--- src/rtl/letter_spawner.sv ---
// rtl/letter_spawner.sv - paced pseudo-random falling-letter spawner with valid/ready output
module letter_spawner #(
  parameter int          LANES          = 70,
  parameter int          LANE_PITCH     = 9,
  parameter int          MAX_SPEED      = 4,
  parameter int          SPAWN_INTERVAL = 25_000_000,
  parameter logic [15:0] SEED           = 16'hACE1
) (
  input  logic        clk,
  input  logic        clrn,
  input  logic        enable,
  input  logic [1:0]  mode,
  input  logic [1:0]  level,
  input  logic        out_ready,
  output logic        out_valid,
  output logic [7:0]  ch,
  output logic [2:0]  speed,
  output logic [8:0]  x,
  output logic [9:0]  y,
  output logic [15:0] spawn_count
);

  localparam int          TW         = (SPAWN_INTERVAL > 1) ? $clog2(SPAWN_INTERVAL) : 1;
  localparam logic [TW-1:0] TIMER_LAST = TW'(SPAWN_INTERVAL - 1);
  // An all-zero Galois state would lock up, so a zero seed is promoted to 1.
  localparam logic [15:0] SEED_EFF   = (SEED == 16'h0000) ? 16'h0001 : SEED;
  // LANES is never a legal lane index, so it marks "no previous lane".
  localparam logic [7:0]  NO_LANE    = 8'(LANES);

  typedef enum logic [1:0] {IDLE, WAIT, DRAW, HOLD} state_t;

  state_t          state;
  logic [TW-1:0]   timer;
  logic [15:0]     lfsr;
  logic [7:0]      last_lane;
  logic [7:0]      lane_q;

  logic [7:0]      lane_raw;
  logic [7:0]      lane_next;
  logic [5:0]      idx;
  logic [7:0]      ch_next;
  logic [3:0]      speed_base;
  logic [3:0]      speed_sum;
  logic [2:0]      speed_next;
  logic [9:0]      y_next;

  // Spawn row is fixed at the top of the playfield.
  assign x = 9'd0;

  // Free-running Galois LFSR; keeps stepping even while the game is paused.
  always_ff @(posedge clk or negedge clrn) begin
    if (!clrn) begin
      lfsr <= SEED_EFF;
    end else begin
      lfsr <= {1'b0, lfsr[15:1]} ^ (lfsr[0] ? 16'hB400 : 16'h0000);
    end
  end

  // Lane pick with a one-step bump so the same lane never fires twice in a row.
  always_comb begin
    lane_raw  = 8'(32'(lfsr[7:0]) % LANES);
    lane_next = lane_raw;
    if (lane_raw == last_lane) begin
      lane_next = ((32'(lane_raw) + 1) == LANES) ? 8'd0 : lane_raw + 8'd1;
    end
    y_next = 10'(32'(lane_next) * LANE_PITCH);
  end

  // Character selection from the upper LFSR byte within the chosen symbol set.
  always_comb begin
    case (mode)
      2'd2:    idx = 6'(32'(lfsr[15:8]) % 10);
      2'd3:    idx = 6'(32'(lfsr[15:8]) % 36);
      default: idx = 6'(32'(lfsr[15:8]) % 26);
    endcase
    case (mode)
      2'd0:    ch_next = 8'd65 + {2'b00, idx};
      2'd1:    ch_next = 8'd97 + {2'b00, idx};
      2'd2:    ch_next = 8'd48 + {2'b00, idx};
      default: ch_next = (idx < 6'd26) ? (8'd65 + {2'b00, idx})
                                       : (8'd48 + {2'b00, idx} - 8'd26);
    endcase
  end

  // Speed is a random base plus the difficulty offset, clamped to the 3-bit range.
  always_comb begin
    speed_base = 4'(32'(lfsr[11:8] ^ lfsr[3:0]) % MAX_SPEED) + 4'd1;
    speed_sum  = speed_base + {2'b00, level};
    speed_next = (speed_sum > 4'd7) ? 3'd7 : speed_sum[2:0];
  end

  // Spawn pacing FSM with registered handshake outputs and held fields.
  always_ff @(posedge clk or negedge clrn) begin
    if (!clrn) begin
      state       <= IDLE;
      timer       <= '0;
      last_lane   <= NO_LANE;
      lane_q      <= 8'd0;
      out_valid   <= 1'b0;
      ch          <= 8'd65;
      speed       <= 3'd1;
      y           <= 10'd0;
      spawn_count <= 16'd0;
    end else begin
      case (state)
        IDLE: begin
          timer <= '0;
          if (enable) state <= WAIT;
        end
        WAIT: begin
          if (!enable) begin
            state <= IDLE;
            timer <= '0;
          end else if (timer == TIMER_LAST) begin
            state <= DRAW;
            timer <= '0;
          end else begin
            timer <= timer + 1'b1;
          end
        end
        DRAW: begin
          if (!enable) begin
            state <= IDLE;
          end else begin
            lane_q    <= lane_next;
            ch        <= ch_next;
            speed     <= speed_next;
            y         <= y_next;
            out_valid <= 1'b1;
            state     <= HOLD;
          end
        end
        HOLD: begin
          // The offer stands until taken, even if the game is paused meanwhile.
          if (out_ready) begin
            out_valid   <= 1'b0;
            spawn_count <= spawn_count + 16'd1;
            last_lane   <= lane_q;
            timer       <= '0;
            state       <= enable ? WAIT : IDLE;
          end
        end
        default: state <= IDLE;
      endcase
    end
  end

endmodule

--- config.mk ---
export PLATFORM = ihp-sg13g2
export DESIGN_NAME = letter_spawner
export DESIGN_NICKNAME = d
export VERILOG_FILES = /design/src/rtl/letter_spawner.sv
export SDC_FILE = /design/constraint.sdc
export NUM_CORES = 1
export LEC_CHECK = 0
export BUFFER_PORTS_ARGS = -buffer_cell sg13g2_buf_2
export CAP_MARGIN = 5
export CORE_ASPECT_RATIO = 1.5
export CORE_MARGIN = 30
export CORE_UTILIZATION = 55
export DETAILED_ROUTE_END_ITERATION = 10
export GPL_TIMING_DRIVEN = 0
export PLACE_DENSITY = 0.72
export REMOVE_ABC_BUFFERS = 1
export SETUP_SLACK_MARGIN = 0.02
export SLEW_MARGIN = 10
export SYNTH_ARGS = -nofsm -noshare
export SYNTH_HDL_FRONTEND = slang
export SYNTH_SLANG_ARGS = --single-unit
--- constraint.sdc ---
create_clock -name clk -period 6.92 [get_ports clk]
set_input_delay 1.384 -clock clk [delete_from_list [all_inputs] [get_ports clk]]
set_output_delay 1.384 -clock clk [all_outputs]
set_load 0.01 [all_outputs]
==> flow_summary.json, run 1 <==
{
  "status": "finished with violations",
  "violations": "fanout limit",
  "ir_drop_mv": 7.26,
  "p_seq_share_pct": 51.6,
  "yosys_most_used_dff": "dfrbpq_1",
  "clockBufferDepth": 2,
  "arrival_ns": 5.98,
  "switchingPower_uw": 407,
  "clk_latency_ns": 0.30,
  "synth_top_area_share_pct": 36.7,
  "multi_input_area_um2": 6590,
  "start_kind": "primary input",
  "dp_hpwl_mm": 20.2,
  "finalHoldViolCount": 0,
  "tapCellCount": 0,
  "synth-seq-cells": 91,
  "synth_top_area_cell": "dfrbpq_1",
  "h-tree-depth": 4,
  "min_period_over_period_pct": 84.0,
  "viasPerCell": 6.87,
  "netlist_instances": 880,
  "period_minus_slack_ns": 5.81,
  "drc": 0,
  "antenna_found_initial": 0,
  "tritoncts": "done",
  "die_area_um2": 43900,
  "p_clk_share_pct": 29.0,
  "cts_setup_buffers": 0,
  "slew_headroom_pct": 78.1,
  "core_um2": 21900,
  "end_kind": "flop",
  "syn_area_per_cell_um2": 13.8,
  "placed_cells": 923,
  "cp_max_fo": 8,
  "slew_violations": 0,
  "dr.first_iter.drc_count": 543,
  "setup_viol": 0,
  "gp_congestion": 0.531,
  "io_pins": 55,
  "synth.cell_area_um2": 12100,
  "drive_above_1_share_pct": 7.62,
  "placement_rows": 48,
  "ys_seq_area_share_pct": 36.7,
  "die_h_um": 242,
  "switching_share_pct": 23.2,
  "ant_nets": 0,
  "maxCapViolations": 0,
  "via_count": 6488,
  "grt_max_degree": 17,
  "drv_fanout": 1,
  "numCtsBuffers": 17,
  "yosys_warnings": 1,
  "grt_use_total_pct": 7.65,
  "routed_wl_mm": 25.3,
  "area_growth_pct": 8.43,
  "fin_skew_ns": 0.0124,
  "grt_pass1_vias": 5947,
  "worstSetupPathType": "primary input to flop",
  "wl_per_cell_um": 26.7,
  "powerDensity_nw_per_um2": 133,
  "tns_ns": 0,
  "p_leak_uw": 0.624,
  "fmax_mhz": 172,
  "clock-root-buffer": "buf_8",
  "initial_core_util_pct": 55.3,
  "required_ns": 7.09,
  "diodes": 0,
  "p_int_uw": 1340,
  "synth_cell_types": 37,
  "synthTopCellsByArea": "dfrbpq_1, o21ai_1, xnor2_1",
  "numPortBuffers": 44,
  "regArea_um2": 4460,
  "hold_class": "flop to flop",
  "rsz0062_at_grt": "no",
  "grt_pass1_wl_mm": 39.6,
  "fillers": 1190,
  "cts.repair.resized": 0,
  "layout_common_cells": "o21ai_1, dfrbpq_1, buf_1",
  "cts_hold_buffers": 0,
  "fin_cells": 945,
  "mostFrequentLayoutCell": "o21ai_1",
  "max_slew.worst_pin.slew_ns": 0.550,
  "clock-sinks": 91,
  "die_w_um": 181,
  "firstDrtPassIters": 4,
  "grt_overflow": 0,
  "combinationalPowerShare_pct": 19.4,
  "path_clk_slew_ns": 0.03,
  "final_nets": 950
}
[power groups by stage]
stage	logic (uW)	clock network, uW	registers [uW]
floorplan	194	0	907
CTS	342	511	905
global route	380	534	913
global placement	316	0	907
detailed placement	341	0	910
finish	339	507	904
[synthesized netlist by cell type (13+ instances only)]
| cell type | number |
|---|---|
| o21ai_1 | 98 |
| nand2_1 | 79 |
| a22oi_1 | 27 |
| or2_1 | 13 |
| and2_1 | 31 |
| buf_1 | 70 |
| nor2b_1 | 17 |
| nor2_1 | 69 |
| nand3_1 | 36 |
| dfrbpq_1 | 91 |
| xnor2_1 | 44 |
| xor2_1 | 27 |
| a21oi_1 | 42 |
| inv_1 | 43 |
| nor3_1 | 27 |
| mux2_1 | 22 |
| nand2b_1 | 23 |
| nand4_1 | 18 |
| a21o_1 | 17 |
| a221oi_1 | 21 |
[per-stage QoR]
step           power, uW  hold slack, ns  util, %  area (um2)  setup slack (ns)
2_1_floorplan       1100           0.253        -       11400              2.18
3_3_place_gp        1220           0.269     53.6       11800             0.850
3_5_place_dp        1250           0.272     56.4       12400             0.889
4_1_cts             1760           0.281     60.0       13200              1.19
5_1_grt             1830           0.286     60.0       13200             0.796
6_report            1750           0.277     60.0       13200              1.11
[cell families (layout without fill, tap and decap cells)]
group | Yosys count | in the layout | synth area share, %
DFF | 91 | 91 | 36.7
buffers and inverters | 140 | 196 | 8.93
muxes | 22 | 22 | 3.29
xor gates and xnor gates | 71 | 71 | 8.49
and+or+nand+nor | 348 | 348 | 25.1
AOI/OAI and AO/OA | 207 | 207 | 17.4
other | 1 | 10 | 0.0598
[worst max-delay path, cell delays in order]
cell and delay [ns]:
buf_2 0.05, buf_1 0.11, buf_1 0.20, inv_2 0.05, buf_1 0.15, nor2_1 0.24
a22oi_1 0.11, o21ai_1 0.22, a21o_2 0.17, buf_1 0.18, a221oi_1 0.13, a221oi_1 0.49
nor2_2 0.22, o21ai_1 0.18, buf_1 0.22, mux2_1 0.30, nor2_1 0.12, nand4_1 0.31
and2_1 0.14, buf_1 0.16, a21o_1 0.14, a221oi_1 0.29, nor2_2 0.15, xnor2_1 0.14
o21ai_1 0.11
[final cells by class]
class                           count  area share (%)
Clock buffer                       17            5.69
Sequential cell                    91            33.9
Timing Repair Buffer              128            7.67
Multi-Input combinational cell    648            50.1
Tie cell                           10           0.551
Inverter                           46            1.94
Clock inverter                      5           0.207
[worst paths after layout]
path,depth (start not counted),end,slack [ns],start
max in group asynchronous,5,spawn_count[2],4.77,clrn
min in group asynchronous,3,timer[2],1.61,clrn
max reg2reg,24,ch[0],1.90,lfsr[12]
min,1,last_lane[6],0.28,lane_q[6]
max,25,ch[0],1.11,mode[1]
min reg2reg,1,last_lane[6],0.28,lane_q[6]
[registers in the layout, summed over array words and instances (netlist names)]
signal,cells
last_lane,7
out_valid,1
speed,3
lane_q,4
spawn_count,16
state,2
timer,25
y,10
ch,7
lfsr,16
[per-layer routing]
| layer | vias to the layer above | track usage (%) | routed length, um |
|---|---|---|---|
| Metal1 | 3179 | - | - |
| Metal2 | 2928 | 21.8 | 13500 |
| Metal3 | 381 | 9.58 | 9370 |
| Metal4 | 0 | 0.781 | 2440 |
| Metal5 | - | 0 | 0 |
No activity file was read; power rests on OpenSTA's default activity.
==> run 2: changes to the inputs <==
Settings changed: ABC_AREA from default to 1, PLACE_DENSITY 0.72 to 0.74.
Clock period 6.92 ns to 5.5 ns, I/O delays scaled along.
==> flow_summary.json, run 2 <==
{
  "dp_slack_ns": 0.345,
  "tns_ns": 0,
  "r2r_slack_ns": 1.81,
  "numPortBuffers": 44,
  "via_count": 4781,
  "rsz0062_at_grt": "no",
  "viasPerCell": 6.15,
  "grt_pass1_wl_mm": 29.2,
  "dr.first_iter.drc_count": 279,
  "status": "finished with violations",
  "max_slew.worst_pin.slew_ns": 0.358,
  "area_growth_pct": 13.2,
  "ir_drop_mv": 2.75,
  "fin_skew_ns": 0.00358,
  "slew_violations": 0,
  "p_seq_share_pct": 49.5,
  "clockBufferDepth": 2,
  "numCtsBuffers": 17,
  "synthTopCellsByArea": "dfrbpq_1, nand2_1, xnor2_1",
  "slew_headroom_pct": 85.7,
  "drive_above_1_share_pct": 12.5,
  "worstSetupPathType": "primary input to flop",
  "period_minus_slack_ns": 4.91,
  "drv_fanout": 1,
  "cts_setup_buffers": 0,
  "tritoncts": "done",
  "syn_area_per_cell_um2": 14.1,
  "combinationalPowerShare_pct": 22.0,
  "largest_register_ff_count": 25,
  "tapCellCount": 0,
  "p_clk_share_pct": 28.5,
  "p_leak_uw": 0.478,
  "yosys_most_used_dff": "dfrbpq_1",
  "synth_top_area_share_pct": 45.7,
  "placement_rows": 43,
  "cp_max_fo": 8,
  "largest_registers": "timer: 25 flops, lfsr: 16 flops, spawn_count: 16 flops",
  "firstDrtPassIters": 4,
  "netlist_instances": 694,
  "drc": 0,
  "die_area_um2": 37600,
  "synth_top_area_cell": "dfrbpq_1",
  "mostFrequentLayoutCell": "nand2_1",
  "die_w_um": 169,
  "synth-seq-cells": 91,
  "grt_max_degree": 17,
  "fmax_mhz": 204,
  "grt_pass1_vias": 4619,
  "core_um2": 17600,
  "dp_hpwl_mm": 14.5,
  "finalHoldViolCount": 0,
  "max_stage_delay_ns": 0.22,
  "ys_seq_area_share_pct": 45.7,
  "layout_common_cells": "nand2_1, inv_1, dfrbpq_1",
  "critPathSlowestCell": "o21ai_1",
  "start_kind": "primary input",
  "antenna_found_initial": 0,
  "regMostFlops": "timer",
  "grt_use_total_pct": 6.73,
  "end_kind": "flop",
  "clk_latency_ns": 0.29,
  "clock-root-buffer": "buf_8",
  "fin_cells": 777,
  "required_ns": 5.67,
  "cp_common_cell": "nand2_2",
  "switching_share_pct": 24.4,
  "setup_viol": 0,
  "yosys_warnings": 1,
  "hold_class": "flop to flop",
  "h-tree-depth": 4,
  "gp_congestion": 0.523,
  "grt_use_metal3_pct": 9.66,
  "grt_overflow": 0,
  "min_period_over_period_pct": 89.3,
  "ant_nets": 0,
  "violations": "fanout limit",
  "use_metal4_pct": 0.328,
  "maxCapViolations": 0,
  "grtUsagemetal2_pct": 18.0,
  "cts_hold_buffers": 0,
  "io_pins": 55,
  "diodes": 0,
  "top_usage_layer": "Metal2",
  "synth.cell_area_um2": 9750,
  "cts.repair.resized": 0,
  "switchingPower_uw": 550,
  "yosys-top-cells-count": "nand2_1, dfrbpq_1, inv_1, nor2_1, a21oi_1",
  "synth_most_common_cell": "nand2_1",
  "powerDensity_nw_per_um2": 204,
  "final_nets": 782,
  "die_h_um": 223,
  "finalWorstSetupSlack_ns": 0.589,
  "p_int_uw": 1700,
  "synth_cell_types": 31,
  "clock-sinks": 91,
  "placed_cells": 755,
  "path_clk_slew_ns": 0.03,
  "initial_core_util_pct": 55.3,
  "routed_wl_mm": 18.3,
  "arrival_ns": 5.08,
  "wl_per_cell_um": 23.6
}
-- run 2: cell count changes in the layout (fill, tap and decap cells not counted), moves of 11 or more --
cell | before | now
nand2b_1 | 23 | 12
inv_1 | 48 | 93
a22oi_1 | 27 | 7
and2_1 | 31 | 3
a221oi_1 | 21 | 1
nand2_2 | 1 | 29
buf_1 | 84 | 33
o21ai_1 | 98 | 31
mux2_1 | 22 | 6
a21o_1 | 17 | 2
or2_1 | 13 | 2
nand2_1 | 79 | 114
nand4_1 | 18 | 6
-- run 2: power groups by stage --
stage	clock (uW)	combinational, uW	sequential (uW)
global route	677	561	1130
global placement	0	474	1120
CTS	650	500	1120
finish	641	495	1110
detailed placement	0	498	1120
floorplan	0	317	1130
-- run 2: path summary, 6_finish.rpt --
path / start / to / cells past startpoint
setup / recovery: mode[1] / ch[1] / 40
hold / removal: lfsr[3] / lfsr[2] / 0
setup reg to reg: lfsr[13] / ch[1] / 35
hold reg to reg: lfsr[3] / lfsr[2] / 0
max in group asynchronous: clrn / lfsr[12] / 4
min in group asynchronous: clrn / y[9] / 2
-- run 2: area by class of cell --
class	count	area, um2
repair buffers	77	639
clock inverters	5	27.2
inverters	89	486
clock buffers	17	749
multi-input cells	488	4600
fillers	921	6600
tie cells	10	72.6
flip-flops and latches	91	4460
-- run 2: layer usage --
metal	up-vias	wire, um
Metal5	-	24
Metal4	3	720
Metal3	137	7670
Metal2	2201	9920
Metal1	2440	-
-- run 2: critical path, delay by kind of cell --
family          cells  cell delay [ns]
simple gates       29             2.21
xor+xnor            2             0.33
buf+inv             5             0.75
compound gates      4             0.71
-- run 2: logic make-up after synthesis --
| logic type | Yosys count | synth area share [%] |
|---|---|---|
| and+or+nand+nor | 335 | 28.9 |
| buffers and inverters | 114 | 7.01 |
| DFF | 91 | 45.7 |
| AOI/OAI and AO/OA | 89 | 8.54 |
| xor gates and xnor gates | 58 | 8.63 |
| muxes | 6 | 1.12 |
| other | 1 | 0.0744 |
-- run 2: metrics by stage --
step	cell area [um2]	power, uW	util, %	hold WS [ns]
2_1_floorplan	9620	1440	-	0.212
3_3_place_gp	10000	1590	56.8	0.223
3_5_place_dp	10300	1620	58.2	0.224
4_1_cts	11000	2270	62.6	0.233
5_1_grt	11000	2360	62.6	0.246
6_report	11000	2250	62.6	0.231
==> run 3: changes to the inputs <==
Settings changed: CELL_PAD_IN_SITES_DETAIL_PLACEMENT from default to 0, CELL_PAD_IN_SITES_GLOBAL_PLACEMENT from default to 1, CORE_UTILIZATION 55 to 47, PLACE_DENSITY 0.74 to 0.8.
==> flow_summary.json, run 3 (synthesis results as in run 2) <==
{
  "via_count": 4552,
  "grt_max_degree": 17,
  "arrival_ns": 4.86,
  "drive_above_1_share_pct": 12.5,
  "max_stage_delay_ns": 0.21,
  "core_um2": 20400,
  "combinationalPowerShare_pct": 21.8,
  "period_minus_slack_ns": 4.68,
  "area_growth_pct": 13.0,
  "highest_layer": "Metal4",
  "violations": "fanout limit",
  "wl_per_cell_um": 23.2,
  "whs_ns": 0.235,
  "finalHoldViolCount": 0,
  "drv_fanout": 1,
  "dp_hpwl_mm": 14.5,
  "regArea_um2": 4460,
  "tapCellCount": 0,
  "clockBufferDepth": 2,
  "fmax_mhz": 214,
  "grt_use_total_pct": 6.01,
  "fin_cells": 775,
  "grt_pass1_vias": 4541,
  "fin_skew_ns": 0.00828,
  "fin_area_um2": 11000,
  "final_nets": 780,
  "clock-root-buffer": "buf_8",
  "end_kind": "flop",
  "antenna_found_initial": 0,
  "layout_common_cells": "nand2_1, inv_1, dfrbpq_1",
  "cts.repair.resized": 0,
  "grt_pass1_wl_mm": 29.0,
  "switching_share_pct": 24.1,
  "hold_class": "flop to flop",
  "initial_core_util_pct": 47.9,
  "rsz0062_at_grt": "no",
  "ir_drop_mv": 5.33,
  "p_seq_share_pct": 49.7,
  "regMostFlops": "timer",
  "required_ns": 5.68,
  "path_clk_slew_ns": 0.03,
  "p_int_uw": 1700,
  "mostFrequentLayoutCell": "nand2_1",
  "worstSetupPathType": "primary input to flop",
  "slew_violations": 0,
  "wl_metal3_mm": 7.16,
  "cp_max_fo": 8,
  "powerDensity_nw_per_um2": 203,
  "p_leak_uw": 0.639,
  "clock-sinks": 91,
  "maxCapViolations": 0,
  "gp_congestion": 0.503,
  "tns_ns": 0,
  "route.metal4.wl_um": 447,
  "tritoncts": "done",
  "p_clk_share_pct": 28.5,
  "status": "finished with violations",
  "max_slew.worst_pin.slew_ns": 0.358,
  "placement_rows": 46,
  "drc": 0,
  "cts_hold_buffers": 0,
  "largest_registers": "timer: 25 flops, lfsr: 16 flops, spawn_count: 16 flops",
  "die_w_um": 178,
  "cp_common_cell": "nand2_2",
  "dr.first_iter.drc_count": 219,
  "ant_nets": 0,
  "finalWorstSetupSlack_ns": 0.820,
  "fillers": 1176,
  "min_period_over_period_pct": 85.1,
  "multi_input_area_um2": 4600,
  "largest_register_ff_count": 25,
  "diodes": 0,
  "io_pins": 55,
  "setup_viol": 0,
  "cts_setup_buffers": 0,
  "switchingPower_uw": 541,
  "start_kind": "primary input",
  "slew_headroom_pct": 85.7,
  "numCtsBuffers": 17,
  "routed_wl_mm": 18.0,
  "viasPerCell": 5.87,
  "die_h_um": 236,
  "h-tree-depth": 4,
  "placement.cell_area_um2": 10200,
  "firstDrtPassIters": 4,
  "grt_overflow": 0,
  "drt-metal2-wl_mm": 10.4,
  "critPathSlowestCell": "buf_1",
  "clk_latency_ns": 0.30,
  "dp_slack_ns": 0.539,
  "placed_cells": 753,
  "numPortBuffers": 44,
  "die_area_um2": 42000
}
==> run 3: cell count changes in the layout (fill, tap and decap cells not counted), sizes merged <==
cell | previous run | this run
buf | 94 | 92
==> run 3: cell type report <==
class | count | share of cell area [%]
Clock inverter | 5 | 0.247
Clock buffer | 17 | 6.80
Sequential cell | 91 | 40.5
Multi-Input combinational cell | 488 | 41.8
Tie cell | 10 | 0.659
Timing Repair Buffer | 75 | 5.66
Inverter | 89 | 4.41
==> run 3: metrics by stage <==
stage / util, % / power, uW
detailed placement: 50.3 / 1620
finish: 54.1 / 2240
global placement: 49.2 / 1600
floorplan: - / 1440
CTS: 54.1 / 2260
global route: 54.1 / 2350
==> run 3: power groups by stage <==
stage	sequential [uW]	combinational (uW)	clock [uW]
6_report	1120	488	638
5_1_grt	1130	554	673
4_1_cts	1120	499	649
3_5_place_dp	1120	497	0
3_3_place_gp	1120	481	0
2_1_floorplan	1130	317	0
==> run 3: final timing paths <==
check / endpoint / depth (start not counted) / start / slack [ns]
worst max-delay path: ch[3] / 40 / mode[1] / 0.82
worst min-delay path: lfsr[3] / 0 / lfsr[4] / 0.24
worst max register to register: ch[3] / 37 / lfsr[13] / 1.89
worst min register to register: lfsr[3] / 0 / lfsr[4] / 0.24
max in group asynchronous: timer[13] / 5 / clrn / 3.57
min in group asynchronous: timer[18] / 2 / clrn / 1.21
==> run 3: worst max-delay path, delay by kind of cell <==
kind	cells	cell delay, ns
compound gates	3	0.50
simple gates	32	2.43
buf+inv	3	0.47
xor+xnor	2	0.36
==> run 3: metal layers <==
metal,vias up,global-route usage (%)
Metal1,2430,-
Metal2,2048,16.4
Metal3,74,8.40
Metal4,0,0.128
Metal5,-,0
